File: src/rtl/circular_op_stepper.sv
// circular_op_stepper
//   Walks a circular arc one unit step at a time. Each move goes along a single
//   axis, and the stepper picks whichever candidate keeps the point closest to
//   the true circle.
//
//   State | Meaning
//   ------+-------------------------------------------------------------
//   IDLE  | start_rdy=1, waiting for arc parameters
//   INIT  | compute err = x^2 + y^2 - r^2 for the start point
//   STEP  | present one move per handshake until steps_left reaches 0
//   DONE  | one-cycle done pulse, then back to IDLE
//
// Ports
//   clk, reset                 : clock, synchronous active-high reset
//   start_valid / start_rdy    : arc-parameter handshake
//   is_cw, start_x, start_y, r : direction, start point relative to center, radius
//   num_steps                  : number of unit moves to emit
//   out_valid / out_rdy        : move handshake toward the step-output stage
//   out_axis, out_neg          : move axis (0=X, 1=Y) and direction (1 = -1)
//   out_x, out_y               : position after the presented move
//   steps_left                 : moves remaining, including the one presented
//   done                       : one-cycle pulse after the last move is accepted
module circular_op_stepper #(
  parameter  int NUM_BITS  = 8,
  localparam int STEP_BITS = NUM_BITS + 3,
  localparam int ERR_BITS  = 2 * NUM_BITS + 3
) (
  input  logic                        clk,
  input  logic                        reset,
  input  logic                        start_valid,
  output logic                        start_rdy,
  input  logic                        is_cw,
  input  logic signed [NUM_BITS-1:0]  start_x,
  input  logic signed [NUM_BITS-1:0]  start_y,
  input  logic        [NUM_BITS-1:0]  r,
  input  logic        [STEP_BITS-1:0] num_steps,
  output logic                        out_valid,
  input  logic                        out_rdy,
  output logic                        out_axis,
  output logic                        out_neg,
  output logic signed [NUM_BITS-1:0]  out_x,
  output logic signed [NUM_BITS-1:0]  out_y,
  output logic        [STEP_BITS-1:0] steps_left,
  output logic                        done
);

  typedef enum logic [1:0] {IDLE, INIT, STEP, DONE} state_t;

  state_t                      state_q, state_d;
  logic                        cw_q;
  logic signed [NUM_BITS-1:0]  cur_x, cur_y;
  logic        [NUM_BITS-1:0]  r_q;
  logic signed [ERR_BITS-1:0]  err_q;
  logic        [STEP_BITS-1:0] steps_q;

  logic signed [ERR_BITS-1:0]  x_e, y_e, r_e, err_init;
  logic signed [ERR_BITS-1:0]  e_x, e_y, e_sel;
  logic        [ERR_BITS-1:0]  abs_x, abs_y;
  logic                        x_pos, x_neg, x_zero, y_pos, y_neg, y_zero;
  logic                        neg_x, neg_y, sel_y;
  logic signed [NUM_BITS-1:0]  tgt_x, tgt_y;

  always_comb begin
    x_e = {{(ERR_BITS-NUM_BITS){cur_x[NUM_BITS-1]}}, cur_x};
    y_e = {{(ERR_BITS-NUM_BITS){cur_y[NUM_BITS-1]}}, cur_y};
    r_e = {{(ERR_BITS-NUM_BITS){1'b0}}, r_q};
    err_init = x_e * x_e + y_e * y_e - r_e * r_e;

    x_neg  = cur_x[NUM_BITS-1];
    x_zero = (cur_x == '0);
    x_pos  = !x_neg && !x_zero;
    y_neg  = cur_y[NUM_BITS-1];
    y_zero = (cur_y == '0);
    y_pos  = !y_neg && !y_zero;

    // Counter-clockwise candidate directions per quadrant; origin counts as Q1.
    if ((x_pos && !y_neg) || (x_zero && y_zero)) begin
      neg_x = 1'b1; neg_y = 1'b0;
    end else if (!x_pos && y_pos) begin
      neg_x = 1'b1; neg_y = 1'b1;
    end else if (x_neg && !y_pos) begin
      neg_x = 1'b0; neg_y = 1'b1;
    end else begin
      neg_x = 1'b0; neg_y = 1'b0;
    end
    if (cw_q) begin
      neg_x = !neg_x;
      neg_y = !neg_y;
    end

    // (a +/- 1)^2 - a^2 = +/-2a + 1, so each candidate error is an increment on err.
    e_x = err_q + (neg_x ? -(x_e + x_e) : (x_e + x_e)) + ERR_BITS'(1);
    e_y = err_q + (neg_y ? -(y_e + y_e) : (y_e + y_e)) + ERR_BITS'(1);
    abs_x = e_x[ERR_BITS-1] ? -e_x : e_x;
    abs_y = e_y[ERR_BITS-1] ? -e_y : e_y;

    if (abs_x < abs_y)      sel_y = 1'b0;
    else if (abs_x > abs_y) sel_y = 1'b1;
    else if (e_x == e_y)    sel_y = 1'b0;
    else                    sel_y = e_x[ERR_BITS-1];  // equal magnitude: take the e>=0 side

    e_sel = sel_y ? e_y : e_x;
    tgt_x = sel_y ? cur_x : cur_x + {{(NUM_BITS-1){neg_x}}, 1'b1};
    tgt_y = sel_y ? cur_y + {{(NUM_BITS-1){neg_y}}, 1'b1} : cur_y;
  end

  always_comb begin
    state_d = state_q;
    case (state_q)
      IDLE: if (start_valid) state_d = INIT;
      INIT: state_d = (steps_q == '0) ? DONE : STEP;
      STEP: if (out_rdy && steps_q == STEP_BITS'(1)) state_d = DONE;
      DONE: state_d = IDLE;
      default: state_d = IDLE;
    endcase
  end

  always_ff @(posedge clk) begin
    if (reset) begin
      state_q <= IDLE;
      cw_q    <= 1'b0;
      cur_x   <= '0;
      cur_y   <= '0;
      r_q     <= '0;
      err_q   <= '0;
      steps_q <= '0;
    end else begin
      state_q <= state_d;
      case (state_q)
        IDLE: if (start_valid) begin
          cw_q    <= is_cw;
          cur_x   <= start_x;
          cur_y   <= start_y;
          r_q     <= r;
          steps_q <= num_steps;
        end
        INIT: err_q <= err_init;
        STEP: if (out_rdy) begin
          cur_x   <= tgt_x;
          cur_y   <= tgt_y;
          err_q   <= e_sel;
          steps_q <= steps_q - STEP_BITS'(1);
        end
        default: ;
      endcase
    end
  end

  // Move outputs are held at zero outside STEP so the idle bus is quiet.
  assign start_rdy  = (state_q == IDLE);
  assign out_valid  = (state_q == STEP);
  assign done       = (state_q == DONE);
  assign out_axis   = out_valid && sel_y;
  assign out_neg    = out_valid && (sel_y ? neg_y : neg_x);
  assign out_x      = out_valid ? tgt_x : '0;
  assign out_y      = out_valid ? tgt_y : '0;
  assign steps_left = steps_q;

endmodule

File: config.mk
export PLATFORM = ihp-sg13g2
export DESIGN_NAME = circular_op_stepper
export DESIGN_NICKNAME = d
export VERILOG_FILES = /design/src/rtl/circular_op_stepper.sv
export SDC_FILE = /design/constraint.sdc
export NUM_CORES = 1
export LEC_CHECK = 0
export BUFFER_PORTS_ARGS = -buffer_cell sg13g2_buf_4
export CORE_AREA = 18 18 259 262
export DETAILED_ROUTE_END_ITERATION = 7
export DIE_AREA = 0 0 277 280
export PLACE_DENSITY = 0.77
export SLEW_MARGIN = 10
export SYNTH_ARGS = -nofsm -noshare
export SYNTH_HDL_FRONTEND = slang
export SYNTH_SLANG_ARGS = --single-unit
File: constraint.sdc
create_clock -name clk -period 5.66 [get_ports clk]
set_clock_uncertainty 0.15 [all_clocks]
set_input_delay 0 -clock clk [delete_from_list [all_inputs] [get_ports clk]]
set_output_delay 0 -clock clk [all_outputs]
set_load 0.005 [all_outputs]
==> out/results.md, run 1 <==
## Cells and area
- 58.6% — final core utilization
- 34,100 um2 — area of all placed cells without fillers
- 3,323 — FILL cells
- 3,157 — # nets final
- 3,122 — Finished Layout Cells
- 4.58% — Synth-to-Final Area Change
- 4.52% — fraction of layout instances using a drive strength above 1
- 0 — total inserted antenna cells

## Place
- 71 — number of I/O port buffers
- 66,200 um — Final HPWL DP
- 0.582 — final estimated routing congestion in global placement
- 3,009 — total placed cells including tap cells
- 32,100 um2 — placed standard-cell area

## Route
- Metal5 — max layer used
- 10,000 um — sum of Metal4 wire segment lengths after detailed routing
- 22,200 — total via count in the routed design
- 26.6 um — post-DR wirelength/cell
- 82,900 um — final wirelength
- 7.10 — detail-routed via count per cell
- 0 — DRC violation count after routing
- 34,400 um — Metal3 routed wirelength
- 38,300 um — routed length on Metal2
- 0 — DRT antenna net count
- 5 — Detailed Routing Iterations Pass 1
- 2,042 — first-iteration detailed-routing DRC count

## Hold path
- in2reg — worst min-delay path category
- reset — beginning of the worst hold path
- 3 — number of cells on the worst hold path
- steps_left[5] — end of the worst hold path

## Synthesis
- 3,031 — number of standard cells after synthesis
- 32,600 um2 — synthesized cell area
- 10.8 um2 — Avg Cell Area, Syn
- 8.57% — fraction of the yosys area taken by sequential cells
- 1 — number of warnings printed during yosys synthesis
- 43 — Unique masters post-synth
- 57 — post-synthesis register bit count

## Clocking
- 0.31 ns — Clk Latency, worst-skew pair
- 17 — TritonCTS Buffers
- 0.03 ns — CTS clk-pin slew, worst paths
- done — clock tree from TritonCTS
- 57 — number of clock sinks seen by CTS
- buf_8 — Root Driver
- 2 — maximum clock path buffer count
- 4 — maximum level of the CTS H-tree

## Floorplan
- 0 — total number of tap cells
- 56.0% — Initial Utilization
- 72 — Boundary Pins
- 77,600 um2 — floorplan die area
- 64 — total number of placement rows
- 277 um — horizontal die dimension
- 58,200 um2 — Core Area
- 280 um — Chip Height

## Worst setup path
- cur_y[1] — FF-to-FF Start
- reg2out — critical path class
- 0.38 ns — internal reg-to-reg setup slack
- 0.29 ns — Critical Path Max Stage Delay
- output port — CP Capture Type
- compound AO/OA/AOI/OAI gates — CP top delay family
- a21oi_1 — crit-path most repeated cell
- 30 — FF-to-FF path depth
- flip-flop — launching element type of the critical path
- 7 — WP buf/inv
- nand3_1 — Slowest-stage cell, CP
- 7 — Worst Path Max Fanout
- 5.25 ns — arrival time at the worst endpoint
- cur_y[5] — r2r endpoint
- 5.51 ns — worst endpoint required time

## Job
- 0 — max cap viols

## Timing
- 72.5% — max-slew headroom at the worst pin
- 1 — number of max-fanout violations in the final report
- 5.40 ns — minimum period implied by the final worst setup slack
- 0 — Final Hold Viols
- 185 MHz — peak clock frequency supported by timing
- 0.690 ns — Worst Tran Pin Value
- 0 — final count of negative-setup-slack endpoints
- 0 — count of pins over their slew limit
- 95.4% — Final period util
- 0 ns — TNS Setup

## Global routing
- 17 — maximum number of pins on one net before global-route repair
- 13.6% — overall fraction of global-route tracks in use
- 129,000 um — first-pass GRT wire length
- 0 — total global routing overflow
- 0 — number of antenna violations at the first check in global routing
- 20,200 — number of global-route vias before repair

## Outcome
- complete, but fails checks — run status
- fanout limit — violated checks

synth_stat cells (all sizes together):
master / instances / share of area [%]
nor2b: 49 / 1.4
dfrbpq: 57 / 8.6
xor2: 78 / 3.5
or2: 48 / 1.3
a221oi: 61 / 2.7
a22oi: 83 / 2.8
nand4: 62 / 2.1
or3: 25 / 0.98
and3: 27 / 1.1
o21ai: 264 / 7.3
nor2: 317 / 7.1
nor3: 97 / 2.7
and4: 17 / 0.76
nand3: 124 / 3.5
inv: 89 / 1.5
nand3b: 29 / 1.1
tiehi: 1 / 0.022
a21o: 76 / 3.0
mux4: 1 / 0.12
buf: 384 / 11
nand2: 331 / 7.4
a21oi: 262 / 7.4
mux2: 68 / 3.8
and2: 79 / 2.2
nor4: 45 / 1.7
or4: 15 / 0.67
xnor2: 273 / 12
nand2b: 69 / 1.9
worst min-delay path, stage by stage:
cell and delay (ns):
dlygate4sd3_1 0.36, buf_4 0.12, a221oi_1 0.04
per-stage QoR:
step / hold slack [ns] / setup WS, ns
final: 0.0986 / 0.260
after global routing: 0.0711 / -0.122
after floorplan: -0.0442 / 1.57
after detailed placement: 0.0199 / 0.130
after global placement: 0.0198 / 0.279
after CTS: 0.0509 / 0.162
metal layers:
metal	track usage (%)	up-vias
Metal5	0	-
Metal4	1.92	43
Metal3	20.0	1541
Metal2	34.4	10100
Metal1	-	10500
worst max-delay path by stage:
stage | startpoint | end | slack, ns | depth (start not counted)
CTS | cur_y[6] | out_y[5] | 0.16 | 27
global placement | cur_x[1] | cur_x[4] | 0.28 | 26
detailed placement | cur_x[1] | cur_x[4] | 0.13 | 26
global route | cur_y[1] | out_y[5] | -0.12 | 29
finish | cur_y[1] | out_y[2] | 0.26 | 29
floorplan | r_q[6] | err_q[16] | 1.57 | 32
sequential cells by signal, summed over array words and instances, names as in the netlist:
register and cells:
cur_x 8, cur_y 8, cw_q 1, err_q 19, r_q 8, state_q 2, steps_left 11
kinds of logic (layout without fill, tap and decap cells):
family | count (synthesis) | count (layout) | share of synthesized area (%)
compound gates | 746 | 746 | 23.2
xor+xnor | 351 | 351 | 15.6
buf+inv | 473 | 508 | 12.8
flops | 57 | 57 | 8.57
mux | 69 | 69 | 3.90
other cells | 1 | 57 | 0.0223
simple gates | 1334 | 1334 | 35.8
cells in the final DEF, fill, tap and decap left out, types with 5 or more instances in the layout:
cell type      count
or2_1             48
a21oi_1          253
a221oi_1          61
and4_1            17
nand3b_1          29
nor2_1           315
buf_4             73
buf_16            16
or3_1             24
nor4_2             5
nand2_1          327
a21o_1            75
o21ai_1          264
buf_2             14
nor3_1            93
and2_1            77
nor2b_1           47
dlygate4sd3_1     55
xnor2_1          273
nand4_1           62
or4_1             15
nand2b_1          69
nand3_1          124
and3_1            26
xor2_1            78
a21oi_2            9
tiehi             57
nor4_1            40
a22oi_1           83
inv_1             91
dfrbpq_1          57
buf_1            252
mux2_1            68
repair_timing:
action | CTS | global route
pin swaps | 1 | 14
hold buffers | 55 | 0
gates cloned | 0 | 0
gates resized for setup | 0 | 10
setup endpoints to repair | 2 | 52
setup buffers | 2 | 32
endpoints found under the hold margin | 38 | 0
layout make-up:
type	instances	area, um2	share of cell area, %
tie	57	414	1.21
multi-input combinational	2500	25700	75.3
inverter	89	504	1.48
sequential	57	2790	8.19
clock inverter	7	38.1	0.112
clock buffer	17	749	2.20
timing repair buffer	395	3940	11.6
Power of run 1 is not shown: default switching activity piles up to over one toggle a cycle in this logic, so the estimate is an artifact.
==> run 2: changes to the inputs <==
- ABC_AREA: default -> 1
- CORE_AREA: 18 18 259 262 -> 30 30 241 244
- DIE_AREA: 0 0 277 280 -> 0 0 271 274
==> out/results.md, run 2 <==
## Outcome
- complete, but fails checks — run status
- fanout limit — violated checks

## Worst setup path
- 8 — Worst Path Max Fanout
- flip-flop — launching element type of the critical path
- 5.20 ns — arrival time at the worst endpoint
- dfrbpq_1 — Slowest-stage cell, CP
- 0.24 ns — Critical Path Max Stage Delay
- 5.51 ns — worst endpoint required time
- reg2out — critical path class
- output port — CP Capture Type

## Floorplan
- 72 — Boundary Pins
- 44,600 um2 — Core Area
- 271 um — horizontal die dimension
- 56.0% — Initial Utilization
- 0 — total number of tap cells
- 74,300 um2 — floorplan die area
- 56 — total number of placement rows
- 274 um — Chip Height

## Cells and area
- 9.91% — fraction of layout instances using a drive strength above 1
- nand2_1 — most common library cell in the layout ignoring fill and taps
- 2,718 — # nets final
- 0 — total inserted antenna cells
- 442 x nand2_1, 334 x inv_1, 236 x nor2_1 — highest-count cells in the layout ignoring fill and taps
- 61.8% — final core utilization
- 2,683 — Finished Layout Cells
- 10.4% — Synth-to-Final Area Change
- err_q — register bank with the most flops
- 19 — Largest register FFs
- 2,612 — FILL cells

## Timing
- 0 — final count of negative-setup-slack endpoints
- 0.319 ns — Worst Tran Pin Value
- 0 — count of pins over their slew limit
- 0 — Final Hold Viols
- 0.0495 ns — Hold WS
- 1 — number of max-fanout violations in the final report
- 187 MHz — peak clock frequency supported by timing
- 87.3% — max-slew headroom at the worst pin
- 5.35 ns — minimum period implied by the final worst setup slack
- 94.6% — Final period util
- 0 ns — TNS Setup

## Synthesis
- 35 — Unique masters post-synth
- 1 — number of warnings printed during yosys synthesis
- xnor2_1 13%, nand2_1 13%, dfrbpq_1 11% — top cells by area in the synthesized netlist
- 13.1% — area share of the largest cell type after synthesis
- 2,479 — number of standard cells after synthesis
- nand2_1 — cell with the most instances after synthesis
- 25,000 um2 — synthesized cell area
- dfrbpq_1 — Top FF cell, synth
- 11.2% — fraction of the yosys area taken by sequential cells
- 57 — post-synthesis register bit count
- 10.1 um2 — Avg Cell Area, Syn
- 444 x nand2_1, 328 x inv_1, 242 x nor2_1 — Synth top cells by count
- xnor2_1 — biggest area consumer among synthesized cells

## Global routing
- 25.2% — Metal2 usage
- 0.445% — global routing Metal4 resource utilization
- 0 — total global routing overflow
- 15.8% — Metal3 Resource Use GR
- 15,100 — number of global-route vias before repair
- 92,700 um — first-pass GRT wire length
- Metal2 — busiest grt layer
- 17 — maximum number of pins on one net before global-route repair
- 10.1% — overall fraction of global-route tracks in use
- 0 — number of antenna violations at the first check in global routing

## Clocking
- 2 — maximum clock path buffer count
- 57 — number of clock sinks seen by CTS
- 0.30 ns — Clk Latency, worst-skew pair
- 0.03 ns — CTS clk-pin slew, worst paths
- 4 — maximum level of the CTS H-tree
- done — clock tree from TritonCTS
- buf_8 — Root Driver
- 17 — TritonCTS Buffers

## Route
- 0 — DRC violation count after routing
- 5.94 — detail-routed via count per cell
- 15,900 — total via count in the routed design
- 0 — DRT antenna net count
- 5 — Detailed Routing Iterations Pass 1
- 58,600 um — final wirelength
- 21.8 um — post-DR wirelength/cell
- 1,032 — first-iteration detailed-routing DRC count

## Hold path
- in2reg — worst min-delay path category

## Place
- 71 — number of I/O port buffers
- 2,581 — total placed cells including tap cells
- 48,900 um — Final HPWL DP
- 0.543 — final estimated routing congestion in global placement

## Job
- 0 — max cap viols

-- run 2: area by class of cell --
| cell class | count | area, um2 | area share (%) |
|---|---|---|---|
| inverter | 348 | 1950 | 7.07 |
| clock inverter | 7 | 38.1 | 0.138 |
| tie | 57 | 414 | 1.50 |
| clock buffer | 17 | 749 | 2.72 |
| multi-input combinational | 1962 | 18900 | 68.6 |
| sequential | 57 | 2790 | 10.1 |
| timing repair buffer | 235 | 2720 | 9.86 |
-- run 2: cells by family after synthesis --
group                     share of synthesized area, %
buffers and inverters                             13.3
and+or+nand+nor                                   39.9
other                                           0.0291
AOI/OAI and AO/OA                                 16.8
DFF                                               11.2
xor gates and xnor gates                          18.8
-- run 2: path summary, 6_finish.rpt --
kind / to / slack (ns) / startpoint / depth (start not counted)
setup / recovery: out_x[2] / 0.31 / cur_x[0] / 48
hold / removal: err_q[2] / 0.05 / out_rdy / 5
setup reg to reg: cur_x[2] / 0.43 / cur_x[0] / 50
hold reg to reg: steps_left[5] / 0.20 / steps_left[5] / 2
-- run 2: critical path: cells and delay by family, from the launching register on --
| family | cells | cell delay (ns) |
|---|---|---|
| buf+inv | 11 | 1.04 |
| flops | 1 | 0.24 |
| compound gates | 8 | 0.99 |
| simple gates | 27 | 2.42 |
| xor+xnor | 2 | 0.22 |
-- run 2: per-stage QoR --
stage               area (um2)  setup slack, ns
finish                   27600            0.306
global route             27600          -0.0356
CTS                      27300           0.0304
detailed placement       25700            0.298
global placement         25700            0.580
floorplan                25400             1.48
-- run 2: what timing repair did --
action	CTS	global route
gates resized for setup	0	27
hold endpoints to repair	41	0
hold buffers	50	0
endpoints found under the setup margin	0	42
setup buffers	0	28
-- run 2: metal layers --
metal | wire, um | vias up
Metal3 | 24700 | 711
Metal1 | - | 8179
Metal2 | 29800 | 7037
Metal4 | 3990 | 14
Metal5 | 136 | -
Power of run 2 is left out for the same reason.
